### src/rtl/lsu_align.sv
// Load/store alignment unit: lane placement, byte masks, load extension and
// optional two-beat splitting of accesses that straddle a bus word.
module lsu_align #(
    parameter int XLEN           = 32,
    parameter int ADDR_W         = 32,
    parameter int MISALIGN_SPLIT = 1
) (
    input  logic              clock,
    input  logic              reset,
    input  logic              req_valid,
    output logic              req_ready,
    input  logic              req_wen,
    input  logic [1:0]        req_size,
    input  logic              req_signed,
    input  logic [ADDR_W-1:0] req_addr,
    input  logic [XLEN-1:0]   req_wdata,
    output logic              resp_valid,
    output logic [XLEN-1:0]   resp_rdata,
    output logic              resp_err,
    output logic              io_lsu_reqValid,
    output logic [ADDR_W-1:0] io_lsu_addr,
    output logic              io_lsu_wen,
    output logic [XLEN-1:0]   io_lsu_wdata,
    output logic [XLEN/8-1:0] io_lsu_wmask,
    output logic [1:0]        io_lsu_size,
    input  logic              io_lsu_respValid,
    input  logic [XLEN-1:0]   io_lsu_rdata
);
    localparam int NB    = XLEN / 8;
    localparam int OFF_W = $clog2(NB);

    typedef enum logic [1:0] {IDLE, BEAT0, BEAT1, RESP} state_t;

    state_t              state_q, state_d;
    logic                wen_q, wen_d;
    logic [1:0]          size_q, size_d;
    logic                sgn_q, sgn_d;
    logic [ADDR_W-1:0]   addr_q, addr_d;
    logic                cross_q, cross_d;
    logic [2*XLEN-1:0]   wd2_q, wd2_d;
    logic [2*NB-1:0]     mask2_q, mask2_d;
    logic [XLEN-1:0]     rdata0_q, rdata0_d;
    logic                resp_valid_q, resp_valid_d;
    logic [XLEN-1:0]     resp_rdata_q, resp_rdata_d;
    logic                resp_err_q, resp_err_d;
    logic                bus_req_q, bus_req_d;
    logic [ADDR_W-1:0]   bus_addr_q, bus_addr_d;
    logic                bus_wen_q, bus_wen_d;
    logic [XLEN-1:0]     bus_wdata_q, bus_wdata_d;
    logic [NB-1:0]       bus_wmask_q, bus_wmask_d;

    logic [OFF_W-1:0]    req_off_s;
    int                  req_bytes_s;
    logic                req_cross_s;
    logic                req_illegal_s;
    logic [2*XLEN-1:0]   req_wd2_s;
    logic [2*NB-1:0]     req_lmask_s;
    logic [2*NB-1:0]     req_mask2_s;
    logic [ADDR_W-1:0]   beat0_addr_s;

    // Shift the straddling pair down to the access offset, keep size bytes and extend.
    function automatic logic [XLEN-1:0] load_extract(input logic [2*XLEN-1:0] cat,
                                                      input logic [OFF_W-1:0]  off,
                                                      input logic [1:0]        size,
                                                      input logic              sgn);
        logic [2*XLEN-1:0] sh;
        logic [XLEN-1:0]   res;
        logic              msb;
        int                nbits;
        sh    = cat >> {off, 3'b000};
        nbits = 8 << size;
        if (nbits > XLEN) begin
            nbits = XLEN;
        end else begin
            nbits = nbits;
        end
        msb = sgn & sh[nbits-1];
        for (int i = 0; i < XLEN; i++) begin
            res[i] = (i < nbits) ? sh[i] : msb;
        end
        return res;
    endfunction

    assign req_ready       = (state_q == IDLE) && !reset;
    assign resp_valid      = resp_valid_q;
    assign resp_rdata      = resp_rdata_q;
    assign resp_err        = resp_err_q;
    assign io_lsu_reqValid = bus_req_q;
    assign io_lsu_addr     = bus_addr_q;
    assign io_lsu_wen      = bus_wen_q;
    assign io_lsu_wdata    = bus_wdata_q;
    assign io_lsu_wmask    = bus_wmask_q;
    assign io_lsu_size     = 2'(OFF_W);
    assign beat0_addr_s    = {addr_q[ADDR_W-1:OFF_W], {OFF_W{1'b0}}};

    // Decode the incoming request into lane-positioned data/mask over two bus words.
    always_comb begin
        req_off_s     = req_addr[OFF_W-1:0];
        req_bytes_s   = 1 << req_size;
        req_cross_s   = (int'(req_off_s) + req_bytes_s) > NB;
        req_illegal_s = int'(req_size) > OFF_W;
        req_wd2_s     = {{XLEN{1'b0}}, req_wdata} << {req_off_s, 3'b000};
        for (int i = 0; i < 2*NB; i++) begin
            req_lmask_s[i] = (i < req_bytes_s);
        end
        req_mask2_s   = req_lmask_s << req_off_s;
    end

    // Next-state and registered-output logic for the access sequencer.
    always_comb begin
        state_d      = state_q;
        wen_d        = wen_q;
        size_d       = size_q;
        sgn_d        = sgn_q;
        addr_d       = addr_q;
        cross_d      = cross_q;
        wd2_d        = wd2_q;
        mask2_d      = mask2_q;
        rdata0_d     = rdata0_q;
        resp_valid_d = 1'b0;
        resp_rdata_d = {XLEN{1'b0}};
        resp_err_d   = 1'b0;
        bus_req_d    = bus_req_q;
        bus_addr_d   = bus_addr_q;
        bus_wen_d    = bus_wen_q;
        bus_wdata_d  = bus_wdata_q;
        bus_wmask_d  = bus_wmask_q;
        case (state_q)
            IDLE: begin
                if (req_valid) begin
                    wen_d   = req_wen;
                    size_d  = req_size;
                    sgn_d   = req_signed;
                    addr_d  = req_addr;
                    cross_d = req_cross_s;
                    wd2_d   = req_wd2_s;
                    mask2_d = req_mask2_s;
                    if (req_illegal_s || (req_cross_s && (MISALIGN_SPLIT == 0))) begin
                        state_d      = RESP;
                        resp_valid_d = 1'b1;
                        resp_err_d   = 1'b1;
                    end else begin
                        state_d     = BEAT0;
                        bus_req_d   = 1'b1;
                        bus_addr_d  = {req_addr[ADDR_W-1:OFF_W], {OFF_W{1'b0}}};
                        bus_wen_d   = req_wen;
                        bus_wdata_d = req_wd2_s[XLEN-1:0];
                        bus_wmask_d = req_wen ? req_mask2_s[NB-1:0] : {NB{1'b0}};
                    end
                end else begin
                    state_d = IDLE;
                end
            end
            BEAT0: begin
                if (io_lsu_respValid) begin
                    bus_req_d = 1'b0;
                    rdata0_d  = io_lsu_rdata;
                    if (cross_q) begin
                        state_d = BEAT1;
                    end else begin
                        state_d      = RESP;
                        resp_valid_d = 1'b1;
                        resp_rdata_d = wen_q ? {XLEN{1'b0}} :
                            load_extract({{XLEN{1'b0}}, io_lsu_rdata}, addr_q[OFF_W-1:0], size_q, sgn_q);
                    end
                end else begin
                    state_d = BEAT0;
                end
            end
            BEAT1: begin
                // First BEAT1 cycle is the mandatory request gap after beat 0.
                if (!bus_req_q) begin
                    bus_req_d   = 1'b1;
                    bus_addr_d  = beat0_addr_s + ADDR_W'(NB);
                    bus_wdata_d = wd2_q[2*XLEN-1:XLEN];
                    bus_wmask_d = wen_q ? mask2_q[2*NB-1:NB] : {NB{1'b0}};
                end else if (io_lsu_respValid) begin
                    bus_req_d    = 1'b0;
                    state_d      = RESP;
                    resp_valid_d = 1'b1;
                    resp_rdata_d = wen_q ? {XLEN{1'b0}} :
                        load_extract({io_lsu_rdata, rdata0_q}, addr_q[OFF_W-1:0], size_q, sgn_q);
                end else begin
                    state_d = BEAT1;
                end
            end
            RESP: begin
                state_d = IDLE;
            end
            default: begin
                state_d = IDLE;
            end
        endcase
    end

    // State and output registers with synchronous reset.
    always_ff @(posedge clock) begin
        if (reset) begin
            state_q      <= IDLE;
            wen_q        <= 1'b0;
            size_q       <= 2'd0;
            sgn_q        <= 1'b0;
            addr_q       <= {ADDR_W{1'b0}};
            cross_q      <= 1'b0;
            wd2_q        <= {(2*XLEN){1'b0}};
            mask2_q      <= {(2*NB){1'b0}};
            rdata0_q     <= {XLEN{1'b0}};
            resp_valid_q <= 1'b0;
            resp_rdata_q <= {XLEN{1'b0}};
            resp_err_q   <= 1'b0;
            bus_req_q    <= 1'b0;
            bus_addr_q   <= {ADDR_W{1'b0}};
            bus_wen_q    <= 1'b0;
            bus_wdata_q  <= {XLEN{1'b0}};
            bus_wmask_q  <= {NB{1'b0}};
        end else begin
            state_q      <= state_d;
            wen_q        <= wen_d;
            size_q       <= size_d;
            sgn_q        <= sgn_d;
            addr_q       <= addr_d;
            cross_q      <= cross_d;
            wd2_q        <= wd2_d;
            mask2_q      <= mask2_d;
            rdata0_q     <= rdata0_d;
            resp_valid_q <= resp_valid_d;
            resp_rdata_q <= resp_rdata_d;
            resp_err_q   <= resp_err_d;
            bus_req_q    <= bus_req_d;
            bus_addr_q   <= bus_addr_d;
            bus_wen_q    <= bus_wen_d;
            bus_wdata_q  <= bus_wdata_d;
            bus_wmask_q  <= bus_wmask_d;
        end
    end
endmodule

### config.mk
export PLATFORM = asap7
export DESIGN_NAME = lsu_align
export DESIGN_NICKNAME = d
export VERILOG_FILES = /design/src/rtl/lsu_align.sv
export SDC_FILE = /design/constraint.sdc
export NUM_CORES = 1
export LEC_CHECK = 0
export BUFFER_PORTS_ARGS = -buffer_cell BUFx3_ASAP7_75t_R
export CAP_MARGIN = 20
export CORE_ASPECT_RATIO = 0.8
export CORE_MARGIN = 1
export CORE_UTILIZATION = 52
export CORNER = BC
export DETAILED_ROUTE_END_ITERATION = 7
export PLACE_DENSITY = 0.84
export SETUP_SLACK_MARGIN = 5.0
export SLEW_MARGIN = 0
export SYNTH_ARGS = -nofsm -noshare
export SYNTH_HDL_FRONTEND = slang
export SYNTH_SLANG_ARGS = --single-unit
### constraint.sdc
# times in ps, capacitances in fF
create_clock -name clock -period 240 [get_ports clock]
set_input_delay 24 -clock clock [delete_from_list [all_inputs] [get_ports clock]]
set_output_delay 24 -clock clock [all_outputs]
set_load 3 [all_outputs]
### asap7_excerpts/config.mk
# From asap7/config.mk (excerpt)
# The design's config.mk overrides what is set with ?=.
export DONT_USE_CELLS          = *x1p*_ASAP7* *xp*_ASAP7*
export DONT_USE_CELLS          += SDF* ICG*
export MIN_ROUTING_LAYER       ?= M2
export MIN_CLK_ROUTING_LAYER   ?= M4
export MAX_ROUTING_LAYER       ?= M7
### asap7_excerpts/tech.lef
# From asap7/lef/asap7_tech_1x_201209.lef (excerpt)
LAYER M1
  TYPE ROUTING ;
  DIRECTION VERTICAL ;
  PITCH 0.036 ;
  WIDTH 0.018 ;
END M1
LAYER M2
  TYPE ROUTING ;
  DIRECTION HORIZONTAL ;
  WIDTH 0.018 ;
  PITCH 0.045 0.036 ;
END M2
LAYER M3
  TYPE ROUTING ;
  DIRECTION VERTICAL ;
  PITCH 0.036 ;
  WIDTH 0.018 ;
END M3
LAYER M4
  TYPE ROUTING ;
  DIRECTION HORIZONTAL ;
  PITCH 0.048 ;
  WIDTH 0.024 ;
END M4
LAYER M5
  TYPE ROUTING ;
  DIRECTION VERTICAL ;
  PITCH 0.048 ;
  WIDTH 0.024 ;
END M5
LAYER M6
  TYPE ROUTING ;
  DIRECTION HORIZONTAL ;
  PITCH 0.064 ;
  WIDTH 0.032 ;
END M6
LAYER M7
  TYPE ROUTING ;
  DIRECTION VERTICAL ;
  PITCH 0.064 ;
  WIDTH 0.032 ;
  TYPE ROUTING ;
  DIRECTION VERTICAL ;
END M7
# From asap7/lef/asap7sc7p5t_28_R_1x_220121a.lef (excerpt)
SITE asap7sc7p5t
  CLASS CORE ;
  SIZE 0.054 BY 0.270 ;
END asap7sc7p5t
### asap7_excerpts/setRC.tcl
# From asap7/setRC.tcl (excerpt)
# Resistance in kohm and capacitance in fF, per um of wire. Final timing uses extracted values instead.
set_layer_rc -layer M2 -resistance 4.62311E-02 -capacitance 1.84542E-01
set_layer_rc -layer M3 -resistance 3.63251E-02 -capacitance 1.53955E-01
set_layer_rc -layer M4 -resistance 2.03083E-02 -capacitance 1.89434E-01
set_layer_rc -layer M5 -resistance 1.93005E-02 -capacitance 1.71593E-01
set_layer_rc -layer M6 -resistance 1.18619E-02 -capacitance 1.76146E-01
set_layer_rc -layer M7 -resistance 1.25311E-02 -capacitance 1.47030E-01
set_wire_rc -signal -resistance 3.23151E-02 -capacitance 1.73323E-01
set_wire_rc -clock -resistance 5.13971E-02 -capacitance 1.44549E-01
### asap7_excerpts/cells.lib
/* Excerpt of the cell library that the flow read, with its values unchanged. Cells: for some kinds
   of gate, the type with the most instances after synthesis of the first run. It also covers part
   of the worst setup path after layout of the first run. Some of that path's arcs have their delay
   table, with only the index points near the path's slews and loads. Where several tables fit an
   arc's edges, the slowest sets its delay; tables that set no delay on this path are left out. All
   files have the units and conditions of the first. Other cells, attributes and tables are omitted.
   */
/* asap7/lib/NLDM/asap7sc7p5t_AO_RVT_FF_nldm_211120.lib.gz */
library (asap7sc7p5t_AO_RVT_FF_nldm_211120) {
  delay_model : table_lookup;
  capacitive_load_unit (1,ff);
  leakage_power_unit : "1pW";
  time_unit : "1ps";
  voltage_unit : "1V";
  nom_temperature : 0;
  nom_voltage : 0.77;
  operating_conditions (PVT_0P77V_0C) {
    process : 1;
    temperature : 0;
    voltage : 0.77;
  }
  lu_table_template (delay_template_7x7_x1) {
    variable_1 : input_net_transition;
    variable_2 : total_output_net_capacitance;
  }
  cell (AO21x1_ASAP7_75t_R) {
    area : 0.08748;
    leakage_power () {
      value : 82.0151;
    }
    pin (Y) {
      direction : output;
      function : "(A1 * A2) + (B)";
    }
    pin (A1) {
      direction : input;
      capacitance : 0.620008;
    }
    pin (A2) {
      direction : input;
      capacitance : 0.634173;
    }
    pin (B) {
      direction : input;
      capacitance : 0.634463;
    }
  }
  cell (AO221x1_ASAP7_75t_R) {
    area : 0.1458;
    pin (Y) {
      direction : output;
      function : "(A1 * A2) + (B1 * B2) + (C)";
      timing () {
        related_pin : "B1";
        timing_sense : positive_unate;
        timing_type : combinational;
        when : "(A1 * !A2 * B2 * !C)";
        cell_rise (delay_template_7x7_x1) {
          index_1 ("10, 20, 40");
          index_2 ("0.72, 1.44");
          values ( \
            "18.2913, 20.8882", \
            "21.0983, 23.6875", \
            "25.1362, 27.7753" \
          );
        }
      }
    }
    pin (A1) {
      direction : input;
      capacitance : 0.524398;
    }
    pin (A2) {
      direction : input;
      capacitance : 0.490212;
    }
    pin (B1) {
      direction : input;
      capacitance : 0.570435;
    }
    pin (B2) {
      direction : input;
      capacitance : 0.537586;
    }
    pin (C) {
      direction : input;
      capacitance : 0.534412;
    }
  }
}
/* asap7/lib/NLDM/asap7sc7p5t_INVBUF_RVT_FF_nldm_220122.lib.gz */
library (asap7sc7p5t_INVBUF_RVT_FF_nldm_211120) {
  lu_table_template (delay_template_7x7_x1) {
    variable_1 : input_net_transition;
    variable_2 : total_output_net_capacitance;
  }
  cell (BUFx2_ASAP7_75t_R) {
    area : 0.0729;
    leakage_power () {
      value : 86.9786;
    }
    pin (Y) {
      direction : output;
      function : "A";
    }
    pin (A) {
      direction : input;
      capacitance : 0.577042;
    }
  }
  cell (BUFx3_ASAP7_75t_R) {
    area : 0.08748;
    pin (Y) {
      direction : output;
      function : "A";
      timing () {
        related_pin : "A";
        timing_sense : positive_unate;
        timing_type : combinational;
        cell_fall (delay_template_7x7_x1) {
          index_1 ("10, 20, 40, 80");
          index_2 ("2.88, 5.76");
          values ( \
            "15.4008, 18.1104", \
            "18.4813, 21.196", \
            "23.1935, 26.0286", \
            "29.7985, 32.795" \
          );
        }
      }
    }
    pin (A) {
      direction : input;
      capacitance : 0.693513;
    }
  }
  cell (INVx1_ASAP7_75t_R) {
    area : 0.04374;
    leakage_power () {
      value : 32.6162;
    }
    pin (Y) {
      direction : output;
      function : "!A";
    }
    pin (A) {
      direction : input;
      capacitance : 0.683716;
    }
  }
}
/* asap7/lib/NLDM/asap7sc7p5t_OA_RVT_FF_nldm_211120.lib.gz */
library (asap7sc7p5t_OA_RVT_FF_nldm_211120) {
  lu_table_template (delay_template_7x7_x1) {
    variable_1 : input_net_transition;
    variable_2 : total_output_net_capacitance;
  }
  cell (OA211x2_ASAP7_75t_R) {
    area : 0.11664;
    leakage_power () {
      value : 109.87;
    }
    pin (Y) {
      direction : output;
      function : "(A1 * B * C) + (A2 * B * C)";
      timing () {
        related_pin : "B";
        timing_sense : positive_unate;
        timing_type : combinational;
        when : "(A1 * !A2 * C)";
        cell_rise (delay_template_7x7_x1) {
          index_1 ("5, 10");
          index_2 ("1.44, 2.88, 5.76");
          values ( \
            "19.9853, 22.859, 27.6357", \
            "21.0047, 23.8775, 28.6563" \
          );
        }
      }
    }
    pin (A1) {
      direction : input;
      capacitance : 0.541166;
    }
    pin (A2) {
      direction : input;
      capacitance : 0.570419;
    }
    pin (B) {
      direction : input;
      capacitance : 0.437017;
    }
    pin (C) {
      direction : input;
      capacitance : 0.447261;
    }
  }
  cell (OAI21x1_ASAP7_75t_R) {
    area : 0.11664;
    pin (Y) {
      direction : output;
      function : "(!A1 * !A2) + (!B)";
      timing () {
        related_pin : "A2";
        timing_sense : negative_unate;
        timing_type : combinational;
        cell_rise (delay_template_7x7_x1) {
          index_1 ("10, 20");
          index_2 ("0.72, 1.44, 2.88");
          values ( \
            "8.79694, 10.7015, 14.4116", \
            "10.6223, 12.7978, 16.8088" \
          );
        }
      }
    }
    pin (A1) {
      direction : input;
      capacitance : 1.23921;
    }
    pin (A2) {
      direction : input;
      capacitance : 1.07892;
    }
    pin (B) {
      direction : input;
      capacitance : 1.37889;
    }
  }
}
/* asap7/lib/NLDM/asap7sc7p5t_SIMPLE_RVT_FF_nldm_211120.lib.gz */
library (asap7sc7p5t_SIMPLE_RVT_FF_nldm_250407) {
  lu_table_template (delay_template_7x7) {
    variable_1 : input_net_transition;
    variable_2 : total_output_net_capacitance;
  }
  cell (OR4x1_ASAP7_75t_R) {
    area : 0.10206;
    pin (Y) {
      direction : output;
      function : "(A) + (B) + (C) + (D)";
      timing () {
        related_pin : "C";
        timing_sense : positive_unate;
        timing_type : combinational;
        cell_fall (delay_template_7x7) {
          index_1 ("10, 20, 40, 80");
          index_2 ("1.44, 2.88, 5.76, 11.52");
          values ( \
            "28.7735, 33.4832, 41.4054, 55.5268", \
            "30.5369, 35.2469, 43.1719, 57.2928", \
            "33.6204, 38.3894, 46.3987, 60.5524", \
            "38.3431, 43.2666, 51.441, 65.8672" \
          );
        }
      }
    }
    pin (A) {
      direction : input;
      capacitance : 0.65693;
    }
    pin (B) {
      direction : input;
      capacitance : 0.613645;
    }
    pin (C) {
      direction : input;
      capacitance : 0.612334;
    }
    pin (D) {
      direction : input;
      capacitance : 0.630443;
    }
  }
  cell (OR5x2_ASAP7_75t_R) {
    area : 0.13122;
    pin (Y) {
      direction : output;
      function : "(A) + (B) + (C) + (D) + (E)";
      timing () {
        related_pin : "E";
        timing_sense : positive_unate;
        timing_type : combinational;
        cell_fall (delay_template_7x7) {
          index_1 ("10, 20, 40");
          index_2 ("1.44, 2.88, 5.76");
          values ( \
            "39.629, 43.2119, 48.9314", \
            "41.0687, 44.6497, 50.3752", \
            "43.5211, 47.094, 52.8211" \
          );
        }
      }
    }
    pin (A) {
      direction : input;
      capacitance : 0.567263;
    }
    pin (B) {
      direction : input;
      capacitance : 0.522543;
    }
    pin (C) {
      direction : input;
      capacitance : 0.520554;
    }
    pin (D) {
      direction : input;
      capacitance : 0.52043;
    }
    pin (E) {
      direction : input;
      capacitance : 0.562403;
    }
  }
}
/* asap7/lib/NLDM/asap7sc7p5t_SEQ_RVT_FF_nldm_220123.lib */
library (asap7sc7p5t_SEQ_RVT_FF_nldm_220123) {
  lu_table_template (delay_template_7x7) {
    variable_1 : input_net_transition;
    variable_2 : total_output_net_capacitance;
  }
  cell (DFFHQNx1_ASAP7_75t_R) {
    area : 0.2916;
    leakage_power () {
      value : 150.698;
    }
    pin (QN) {
      direction : output;
      function : "IQN";
      timing () {
        related_pin : "CLK";
        timing_sense : non_unate;
        timing_type : rising_edge;
        cell_fall (delay_template_7x7) {
          index_1 ("10, 20");
          index_2 ("0.72, 1.44, 2.88, 5.76");
          values ( \
            "33.746, 37.3171, 43.095, 51.954", \
            "36.461, 40.0331, 45.8049, 54.6668" \
          );
        }
      }
    }
    pin (CLK) {
      direction : input;
      capacitance : 0.52201;
    }
    pin (D) {
      direction : input;
      capacitance : 0.62135;
    }
    ff (IQN,IQNN) {
      clocked_on : "CLK";
      next_state : "!D";
    }
  }
}
### Use of the excerpt's cells after synthesis of the first run

Instances and area
* DFFHQNx1: count 200, area of all instances 58.320 um^2
* OA211x2: count 160, area of all instances 18.662 um^2
* INVx1: count 144, area of all instances 6.299 um^2
* AO21x1: count 135, area of all instances 11.810 um^2
* BUFx2: count 125, area of all instances 9.112 um^2
* AO221x1: count 68, area of all instances 9.914 um^2
* OAI21x1: count 19, area of all instances 2.216 um^2
* OR4x1: count 10, area of all instances 1.021 um^2
* BUFx3: count 3, area of all instances 0.262 um^2
* OR5x2: count 1, area of all instances 0.131 um^2
* other types (21): count 482, area of all instances 47.210 um^2
* all cells: count 1347, area of all instances 164.958 um^2

### Slew, load and delay along the final worst setup path of the first run

With extracted wires. A load is pins plus wire; the timer also models wire resistance, so a delay can differ from the table's value at that load.

* kind: register -> register
* clock arrival at the launching flip-flop: 65.6 ps

Arcs
* DFFHQNx1: arc CLK to QN, transitions rise to fall, input wire delay 0.0 ps, input transition 15.5 ps, fanout 2, load 1.46 fF, cell delay 38.9 ps, arrival at the output 104.4 ps
* OR4x1: arc C to Y, transitions fall to fall, input wire delay 0.1 ps, input transition 17.5 ps, fanout 3, load 2.10 fF, cell delay 32.2 ps, arrival at the output 136.7 ps
* OR5x2: arc E to Y, transitions fall to fall, input wire delay 0.2 ps, input transition 17.5 ps, fanout 5, load 4.21 fF, cell delay 46.5 ps, arrival at the output 183.4 ps
* OR4x1: arc C to Y, transitions fall to fall, input wire delay 1.1 ps, input transition 23.1 ps, fanout 5, load 4.08 fF, cell delay 38.9 ps, arrival at the output 223.3 ps
* BUFx3: arc A to Y, transitions fall to fall, input wire delay 0.2 ps, input transition 28.0 ps, fanout 4, load 4.34 fF, cell delay 21.6 ps, arrival at the output 245.1 ps
* OAI21x1: arc A2 to Y, transitions fall to rise, input wire delay 0.5 ps, input transition 11.7 ps, fanout 1, load 0.78 fF, cell delay 9.3 ps, arrival at the output 254.9 ps
* AO221x1: arc B1 to Y, transitions rise to rise, input wire delay 0.1 ps, input transition 13.5 ps, fanout 1, load 0.62 fF, cell delay 18.9 ps, arrival at the output 273.9 ps
* OA211x2: arc B to Y, transitions rise to rise, input wire delay 0.1 ps, input transition 9.7 ps, fanout 1, load 0.79 fF, cell delay 19.6 ps, arrival at the output 293.6 ps

* data arrival time: 293.6 ps
* required time: 296.2 ps
* setup slack: 2.6 ps

==> PnR_summary.wiki, run 1 <==
{| class="wikitable"
! Metric !! Value
|-
| Initial core utilization || 0.530
|-
| Die outline area || 393 sq um
|-
| Transition time of the tightest slew-check pin || 113 ps
|-
| Library cell used as clock root buffer || BUFx4
|-
| Top-level I/O count || around 210
|-
| Arithmetic-cell share of the synthesized area counting full adders, half adders and majority gates || 0
|-
| Worst path most repeated cell || OR4x1
|-
| Number of failing setup endpoints in the final timing report || 0
|-
| Number of max-cap violations || 0
|-
| Number of warnings reported in the yosys synthesis log || 1
|-
| Signal arrival time at the worst endpoint || 294 ps
|-
| Number of diodes || 0
|-
| Core ar. || 311 sq um
|-
| Leading area contributor after synthesis || DFFHQNx1
|-
| Status || complete, no violations
|-
| Part of the total power dissipated in sequential elements || 0.379
|-
| Starting DRC count in detailed routing || 499
|-
| Count of final max-slew check failures || 0
|-
| Via count of the first global-routing pass || ~13000
|-
| Max-slew headroom || 0.647
|-
| Crit path launch || addr_q[10]
|-
| FP Rows || 58
|-
| Power spent charging and discharging nets || 0.00126 W
|-
| Synth Instances || 1347
|-
| Pin count of the biggest net entering global routing || 124
|-
| Crit start category || flop
|-
| Reg-to-reg slack, setup || 3 ps
|-
| Areal power density over the cells || 19700 nW/um^2
|-
| Switching share of power || 0.310
|-
| Routability congestion estimate || 0.589
|-
| Clock-pin transition on the worst setup and hold timing paths || 16 ps
|-
| Fillcell total || between 1000 and 1500
|-
| Chip width || roughly 22 microns
|-
| Largest family of logic cells by synthesized area || compound AO/OA/AOI/OAI gates
|-
| Most common library cell in the layout ignoring fill and taps || BUFx3
|-
| Top post-synthesis cells by area || DFFHQNx1 35%, OA211x2 11%, AO21x1 7.2%, NAND2x1 6.5%, AO221x1 6.0%
|-
| Netlist area before placement || 165 sq um
|-
| DRT Wirelength || 4.45 mm
|-
| Post-DR vias/cell || 8.01
|-
| Register bit count reported by yosys || 200
|-
| Min-delay worst type || primary input to flop
|-
| Element type at the critical path end || flop
|-
| Slowest stage delay, CP || about 46 ps
|-
| Setup_tns || 0 ps
|-
| Post-DR wirelength/cell || approximately 2.4 microns
|-
| Sequence of cells on the critical path || OR4x1 -> OR5x2 -> OR4x1 -> BUFx3 -> OAI21x1 -> AO221x1 -> OA211x2
|-
| Reg2reg path depth || 7
|-
| Clock period minus final worst setup slack || 237 ps
|-
| Pint || 0.00280 W
|-
| Portion of the post-synthesis area used by sequential elements || 0.354
|-
| Final-stage net count || roughly 1800
|-
| Number of sinks handled by clock tree synthesis || 200
|-
| Top fanout value on the critical path || 5
|-
| Post-synthesis compound-gate area fraction || 0.347
|-
| Critical path endpoint || io_lsu_addr[27]
|-
| Synthesis-to-finish area growth || 24.8%
|-
| Setup repair after global routing missed its margin || true
|-
| Maximum clock rate || 4210 MHz
|-
| Parity-gate share of the synthesized area counting xor and xnor cells || 0.0107
|-
| Number of distinct library cells after synthesis || 31
|-
| Share of synthesized flip-flops with an asynchronous set or reset || 0
|-
| Number of endpoints with negative hold slack in the final report || 0
|-
| Antenna viol nets, final || 0
|-
| Crit Reg-Reg Startpoint || addr_q[10]
|-
| Area of all placed cells without fillers || 206 sq um
|-
| Number of H-tree levels || 4
|-
| Crit path required time || 296 ps
|-
| Total clock buffers created by CTS || 17
|-
| Vertical die dimension || 17.9 microns
|-
| Placement-stage cell area || approximately 180 sq um
|-
| First-pass detailed-route iteration total || 5
|-
| Total congestion overflow after global routing || 0
|-
| Most used flip-flop cell after synthesis || DFFHQNx1
|-
| Average footprint of a synthesized cell || 0.122 sq um
|-
| GRT Resource Usage Total || 0.132
|-
| Port Buf Inserts || 206
|-
| Share of the cycle needed by the critical path after routing || 0.989
|-
| Classification of the worst setup path || flop to flop
|-
| Max Buffers Root-to-Sink || 2
|-
| Ratio of cells with drive above 1 in the final layout || 0.503
|-
| Clock latency reported for the late side of the worst-skew pair || approximately 67 ps
|-
| Number of DRC violations after detailed routing || 0
|-
| Combinational cell fraction of total power || 0.328
|-
| Worst reg2reg endpoint || io_lsu_addr[27]
|-
| Post-synthesis share of cell area spent on and, or, nand and nor gates || 0.192
|-
| Pre-CTS setup slack || 3.91 ps
|-
| Commonest cells after routing, fill and taps aside || 258 x BUFx3, 207 x BUFx2, 200 x DFFHQNx1
|-
| CTS tree || done
|-
| Crit-path slowest cell || OR5x2
|-
| Static leakage || 136 nW
|-
| Peak supply drop || 9.22 mV
|-
| Total half-perimeter wirelength after legalization and detailed placement || roughly 2.8 mm
|-
| Total via count in the routed design || around 15000
|-
| Post-synth top area share || 0.354
|-
| Post-route setup slack || 2.59 ps
|-
| Clock network power share || 0.293
|-
| Global-route wire length before repair || between 6 and 7 mm
|-
| Setup clock skew after layout || ~5.2 ps
|}
how the worst min path moves through the flow:
stage / startpoint / cells after the start / to / slack (ps)
final: req_wdata[11] / 5 / io_lsu_wdata[11] / 4
after global routing: req_addr[18] / 4 / addr_q[18] / 0.3
after CTS: req_addr[25] / 4 / addr_q[25] / 0.006
after detailed placement: io_lsu_wdata[8] / 1 / io_lsu_wdata[8] / 40
after global placement: io_lsu_wdata[15] / 1 / io_lsu_wdata[15] / 40
after floorplan: io_lsu_respValid / 2 / io_lsu_reqValid / 28
flip-flops by register name, summed over array words and instances (netlist names), 2 cells and up:
register      flops
wd2_q            24
state_q           2
mask2_q           4
rdata0_q         32
io_lsu_wdata     32
io_lsu_addr      30
resp_rdata       32
size_q            2
addr_q           32
io_lsu_wmask      4
kinds of logic (layout without fill, tap and decap cells):
kind of cell              Yosys count  count (layout)
xor gates and xnor gates           11              11
AOI/OAI and AO/OA                 505             505
other                               2               4
and+or+nand+nor                   356             356
DFF                               200             200
buffers and inverters             273             654
critical path: cells and delay by family (launching register included):
family | cells | cell delay, ps
DFF | 1 | 39
and+or+nand+nor | 3 | 118
buffers and inverters | 1 | 22
AOI/OAI and AO/OA | 3 | 48
power groups by stage:
| stage | registers [W] | logic, W | clock network (W) |
|---|---|---|---|
| after floorplan | 0.00158 | 0.000944 | 0 |
| after global placement | 0.00158 | 0.00122 | 0 |
| after detailed placement | 0.00158 | 0.00122 | 0 |
| after CTS | 0.00154 | 0.00130 | 0.00119 |
| after global routing | 0.00154 | 0.00137 | 0.00123 |
| final | 0.00154 | 0.00133 | 0.00119 |
per-stage QoR:
stage / hold slack [ps] / util / std cells / power (W)
after floorplan: 28.4 / - / 1349 / 0.00252
after global routing: 0.290 / 0.661 / 1846 / 0.00415
after detailed placement: 40.0 / 0.590 / 1604 / 0.00280
after global placement: 40.4 / 0.590 / 1604 / 0.00279
final: 3.89 / 0.661 / 1846 / 0.00406
after CTS: 0.00618 / 0.654 / 1817 / 0.00403
per-layer routing:
layer / global-route usage / part of all wire / up-vias / wire length [microns]
M1: - / - / 5500 / -
M2: 0.311 / 0.32 / 7636 / 1450
M3: 0.253 / 0.48 / 1458 / 2120
M4: 0.0519 / 0.17 / 196 / 737
M5: 0.0295 / 0.033 / 0 / 149
M6: 0 / 0 / 0 / 0
M7: 0 / 0 / - / 0
Yosys cell counts (all sizes together) (19+ instances only):
library cell  count
OR3              28
OAI21            19
OA21             63
AND3             50
INV             144
BUF             129
DFFHQN          200
AND2             97
AO221            68
NAND2           122
OA211           160
AO21            135
NOR2             19
area by class of cell:
type,count,area [sq um],area share
Multi-Input combinational cell,872,90.8,0.441
Sequential cell,200,58.3,0.283
Timing Repair Buffer,478,39.9,0.194
Inverter,144,6.33,0.0307
Clock buffer,23,5.31,0.0258
Tap cell,116,3.38,0.0164
Clock inverter,9,1.65,0.00800
Tie cell,4,0.175,0.000850
what timing repair did:
item                       CTS  global route
pin swaps                    0             3
cloned                       0             0
setup endpoints to repair    1            17
setup buffers                0             4
hold endpoints to repair   150            30
hold buffers               181            25
resized for setup            0             2
(Power assumes the default switching activity.)
==> run 2, diff against run 1 <==
CELL_PAD_IN_SITES_DETAIL_PLACEMENT = 1   (was not set)
CELL_PAD_IN_SITES_GLOBAL_PLACEMENT = 1   (was not set)
CORE_UTILIZATION = 41   (was 52)
SKIP_CTS_REPAIR_TIMING = 1   (was not set)
==> run 2 against run 1 <==
First-iteration DRC count down 2.2%. Via count down 0.51%. Clock skew up 1.3 ps. Critical path type unchanged. Global-route usage down 2.0 points. Die area up 24%. Critical path depth unchanged. Non-clock buffer count down 44. Critical endpoint is now io_lsu_addr[30].
==> PnR_summary.wiki, run 2 (synthesized netlist as in run 1, its figures left out) <==
{| class="wikitable"
! Metric !! Value
|-
| Status || complete, no violations
|-
| Clock-pin transition on the worst setup and hold timing paths || 12 ps
|-
| Min-delay worst type || primary input to flop
|-
| GRT Resource Usage Total || 0.112
|-
| First-pass detailed-route iteration total || 4
|-
| Total via count in the routed design || 14700
|-
| Count of final max-slew check failures || 0
|-
| Number of sinks handled by clock tree synthesis || 200
|-
| Classification of the worst setup path || flop to flop
|-
| Reg2reg path depth || 7
|-
| GRT M2 Usage || 0.267
|-
| Maximum clock rate || 4240 MHz
|-
| Vertical die dimension || 19.9 microns
|-
| Commonest cells after routing, fill and taps aside || 271 x BUFx3, 199 x DFFHQNx1, 160 x OA211x2
|-
| Clock period minus final worst setup slack || 236 ps
|-
| Crit path required time || slightly below 300 ps
|-
| Sequence of cells on the critical path || OR4x1 -> OR5x2 -> BUFx3 -> OR3x4 -> XNOR2x2 -> OA211x2 -> AOI211x1
|-
| Pin count of the biggest net entering global routing || 63
|-
| Switching share of power || 0.311
|-
| Number of failing setup endpoints in the final timing report || 0
|-
| Global-route wire length before repair || 6.88 mm
|-
| Top fanout value on the critical path || 3
|-
| CTS tree || done
|-
| Total half-perimeter wirelength after legalization and detailed placement || 3.25 mm
|-
| Chip width || roughly 24 microns
|-
| Post-DR wirelength/cell || 2.72 microns
|-
| Post-DR vias/cell || approximately 8
|-
| Number of diodes || 0
|-
| Routability congestion estimate || 0.568
|-
| Setup clock skew after layout || approximately 6.5 ps
|-
| Reg-to-reg slack, setup || about 4.3 ps
|-
| Hold Path Origin || req_wdata[31]
|-
| Setup_tns || 0 ps
|-
| Die outline area || 487 sq um
|-
| Number of DRC violations after detailed routing || 0
|-
| Library cell used as clock root buffer || BUFx8
|-
| Most common library cell in the layout ignoring fill and taps || BUFx3
|-
| Areal power density over the cells || 20700 nW/um^2
|-
| Hold worst-path end || wd2_q[55]
|-
| Antenna viol nets, final || 0
|-
| DRT Wirelength || 4.94 mm
|-
| Clock network power share || 0.320
|-
| Clock latency reported for the late side of the worst-skew pair || 64 ps
|-
| Hold path depth || 5
|-
| Worst reg2reg endpoint || io_lsu_addr[30]
|-
| Most heavily used metal layer in global routing || M2
|-
| Power spent charging and discharging nets || 0.00131 W
|-
| GR Util M4 || 0.0327
|-
| Final-stage net count || 1777
|-
| Crit-path slowest cell || OR5x2
|-
| Crit start category || flop
|-
| Pre-CTS setup slack || roughly 4.0 ps
|-
| Slowest stage delay, CP || roughly 46 ps
|-
| Port Buf Inserts || around 200
|-
| Setup repair after global routing missed its margin || true
|-
| Number of endpoints with negative hold slack in the final report || 0
|-
| Share of the cycle needed by the critical path after routing || 0.982
|-
| Peak supply drop || 7.81 mV
|-
| Part of the total power dissipated in sequential elements || 0.366
|-
| Max Buffers Root-to-Sink || 2
|-
| M3 capacity usage during global routing || 0.218
|-
| Crit Reg-Reg Startpoint || addr_q[11]
|-
| Via count of the first global-routing pass || between 10000 and 15000
|-
| Total congestion overflow after global routing || 0
|-
| Number of max-cap violations || 0
|-
| Ratio of cells with drive above 1 in the final layout || 0.491
|-
| Element type at the critical path end || flop
|-
| Combinational cell fraction of total power || 0.314
|-
| Pint || 0.00290 W
|-
| Max-slew headroom || 0.752
|-
| Signal arrival time at the worst endpoint || 285 ps
|-
| Transition time of the tightest slew-check pin || 79.3 ps
|-
| Top-level I/O count || 211
|-
| Synthesis-to-finish area growth || 23.3%
|-
| Total power draw || 0.00422 W
|-
| Total clock buffers created by CTS || 17
|-
| Initial core utilization || 0.414
|-
| Static leakage || 135 nW
|-
| FP Rows || 66
|-
| Core ar. || 398 sq um
|-
| Number of H-tree levels || 4
|-
| Starting DRC count in detailed routing || between 400 and 500
|-
| Post-route setup slack || 4.31 ps
|}
## run 2: changes by cell type in the layout (fill, tap and decap cells not counted), moves of 2 or more
cell	before	now
BUFx10	16	0
BUFx16f	0	16
BUFx2	207	153
BUFx24	5	1
BUFx3	258	271
INVx6	2	4
## run 2: worst max-delay path: cells and delay by family, from the launching register on
kind,cells,cell delay [ps]
and+or+nand+nor,3,112
buffers and inverters,1,18
AOI/OAI and AO/OA,2,34
DFF,1,38
xor gates and xnor gates,1,19
## run 2: final cells by class
class | instances | area, sq um
tie | 4 | 0.175
sequential | 200 | 58.3
timing repair buffer | 434 | 36.5
fill | 2693 | 195
multi-input combinational | 872 | 90.8
tap | 132 | 3.85
clock inverter | 9 | 1.17
clock buffer | 23 | 6.36
inverter | 144 | 6.31
## run 2: how the worst max path moves through the flow
stage / startpoint / end
4_1_cts: addr_q[10] / io_lsu_addr[30]
5_1_grt: addr_q[11] / io_lsu_addr[30]
3_5_place_dp: addr_q[10] / io_lsu_addr[27]
2_1_floorplan: addr_q[5] / io_lsu_addr[27]
6_report: addr_q[11] / io_lsu_addr[30]
3_3_place_gp: addr_q[11] / io_lsu_addr[27]
## run 2: layer usage
layer | up-vias | routed length (microns)
M7 | - | 0
M6 | 0 | 0
M5 | 0 | 172
M4 | 177 | 541
M3 | 1055 | 2400
M2 | 8071 | 1830
M1 | 5412 | -
## run 2: power by group through the flow
| stage | clock [W] | sequential (W) | combinational, W |
|---|---|---|---|
| 6_report | 0.00135 | 0.00154 | 0.00132 |
| 3_3_place_gp | 0 | 0.00158 | 0.00123 |
| 3_5_place_dp | 0 | 0.00158 | 0.00124 |
| 2_1_floorplan | 0 | 0.00158 | 0.000944 |
| 4_1_cts | 0.00136 | 0.00154 | 0.00125 |
| 5_1_grt | 0.00140 | 0.00155 | 0.00137 |
## run 2: stage by stage
stage / instance area [sq um] / std cells / hold slack [ps] / util
2_1_floorplan: 165 / 1349 / 28.4 / -
3_3_place_gp: 185 / 1634 / 40.4 / 0.464
3_5_place_dp: 185 / 1634 / 40.2 / 0.464
4_1_cts: 192 / 1666 / -23.8 / 0.483
5_1_grt: 203 / 1818 / -0.0415 / 0.511
6_report: 203 / 1818 / 2.18 / 0.511
==> run 3, diff against run 2 <==
CTS_BUF_LIST = BUFx8_ASAP7_75t_R   (was not set)
==> run 3 against run 2 <==
Worst setup slack worse by 0.86 ps. Clock skew is 1.3 ps lower. Register-to-register slack barely moved. Non-clock buffer count is 71 lower. Critical path type unchanged. Combinational power is essentially flat.
==> PnR_summary.wiki, run 3 (synthesized netlist as in run 1, its figures left out) <==
{| class="wikitable"
! Metric !! Value
|-
| Pin count of the biggest net entering global routing || 63
|-
| Number of instances in the placed design || approximately 1600
|-
| Synthesis-to-finish area growth || 18.5%
|-
| Via count of the first global-routing pass || 12800
|-
| Antenna viol nets, final || 0
|-
| Top fanout value on the critical path || 3
|-
| Post-Layout Cell Count || about 1700
|-
| Number of sinks handled by clock tree synthesis || 200
|-
| Number of diodes || 0
|-
| Element type at the critical path end || flop
|-
| Signal arrival time at the worst endpoint || 276 ps
|-
| Clock-pin transition on the worst setup and hold timing paths || 17 ps
|-
| Vertical die dimension || 19.9 microns
|-
| Transition time of the tightest slew-check pin || 86.6 ps
|-
| Final-stage net count || 1706
|-
| Fillcell total || 2665
|-
| Total clock buffers created by CTS || 17
|-
| Post-route setup slack || 3.46 ps
|-
| Starting DRC count in detailed routing || roughly 440
|-
| Min-delay worst type || primary input to flop
|-
| Setup repair after global routing missed its margin || true
|-
| Classification of the worst setup path || flop to flop
|-
| Chip width || 24.4 microns
|-
| Library cell used as clock root buffer || BUFx8
|-
| Total power draw || 0.00372 W
|-
| Post-DR wirelength/cell || ~2.7 microns
|-
| CTS tree || done
|-
| Global-route wire length before repair || 6.83 mm
|-
| Total via count in the routed design || 14300
|-
| Total congestion overflow after global routing || 0
|-
| Top-level I/O count || 211
|-
| Port Buf Inserts || 206
|-
| Setup clock skew after layout || 5.14 ps
|-
| Number of endpoints with negative hold slack in the final report || 0
|-
| Share of the cycle needed by the critical path after routing || 0.986
|-
| FP Rows || 66
|-
| Initial core utilization || 0.414
|-
| DRT Wirelength || 4.67 mm
|-
| Commonest cells after routing, fill and taps aside || 271 x BUFx3, 199 x DFFHQNx1, 160 x OA211x2
|-
| Core ar. || 398 sq um
|-
| Register Area || 58.3 sq um
|-
| Post-DR vias/cell || between 8 and 9
|-
| First-pass detailed-route iteration total || 5
|-
| Max-slew headroom || 0.730
|-
| Peak supply drop || 5.52 mV
|-
| Status || complete, no violations
|-
| Number of max-cap violations || 0
|-
| Max Buffers Root-to-Sink || 2
|-
| Crit path required time || 280 ps
|-
| Number of DRC violations after detailed routing || 0
|-
| Maximum clock rate || 4230 MHz
|-
| Clock latency reported for the late side of the worst-skew pair || 54 ps
|-
| Ratio of cells with drive above 1 in the final layout || 0.467
|-
| GRT Resource Usage Total || 0.112
|-
| Fraction of the core area covered by cells at the end of the flow || 0.491
|-
| Areal power density over the cells || ~19000 nW/um^2
|-
| Number of H-tree levels || 4
|-
| Footprint of the multi-input gates || 90.8 sq um
|-
| Clock period minus final worst setup slack || 237 ps
|-
| Most common library cell in the layout ignoring fill and taps || BUFx3
|-
| Number of failing setup endpoints in the final timing report || 0
|-
| Crit start category || flop
|-
| Routability congestion estimate || approximately 0.57
|-
| Pre-CTS setup slack || 4.03 ps
|-
| Die outline area || 487 sq um
|-
| Count of final max-slew check failures || 0
|-
| Total half-perimeter wirelength after legalization and detailed placement || 3.25 mm
|-
| Static leakage || 129 nW
|}
## run 3: cell types whose count changed in the layout (fill, tap and decap cells not counted)
cell	delta
BUFx16f	-16
INVx2	+1
INVx4	+1
BUFx12	-1
BUFx4f	-2
BUFx24	-1
BUFx2	-73
BUFx8	+18
INVx1	+2
## run 3: critical path, cell delays in order, from the launching register on
cell	delay [ps]
DFFHQNx1	39
OR4x1	33
OR5x2	45
BUFx3	18
OR3x4	33
XNOR2x2	19
OA211x2	23
AOI211x1	11
## run 3: worst paths after layout
path	start	end	slack, ps	cells after the start
max	addr_q[10]	io_lsu_addr[30]	3	7
max reg2reg	addr_q[10]	io_lsu_addr[30]	3	7
min reg2reg	io_lsu_wdata[11]	io_lsu_wdata[11]	41	1
min	req_addr[6]	addr_q[6]	3	3
## run 3: cell type report
class | instances | area share
tie | 4 | 0.000895
timing repair buffer | 363 | 0.160
clock inverter | 13 | 0.00716
tap | 132 | 0.0197
sequential | 200 | 0.298
clock buffer | 19 | 0.0170
multi-input combinational | 872 | 0.464
inverter | 144 | 0.0323
## run 3: where the power goes
group / internal, W / leakage [nW] / switching [W] / total (W)
clock network: 0.000395 / 3.80 / 0.000503 / 0.000898
registers: 0.00146 / 32.6 / 0.0000778 / 0.00153
logic: 0.000641 / 92.4 / 0.000648 / 0.00129
## run 3: stage by stage
step	hold slack (ps)	TNS, ps	area, sq um
6_report	2.80	0	195
5_1_grt	-0.214	-0.712	195
4_1_cts	-13.8	0	190
3_5_place_dp	40.2	0	185
3_3_place_gp	40.4	0	185
2_1_floorplan	28.4	-21.6	165
## run 3: per-layer routing
| metal | share of wire | wire length (microns) | vias up | global-route usage |
|---|---|---|---|---|
| M7 | 0 | 0 | - | 0 |
| M4 | 0.11 | 525 | 170 | 0.0342 |
| M5 | 0.037 | 171 | 2 | 0.0288 |
| M3 | 0.47 | 2210 | 1050 | 0.215 |
| M2 | 0.38 | 1760 | 7809 | 0.267 |
| M1 | - | - | 5270 | - |
| M6 | 0 | 0 | 0 | 0 |
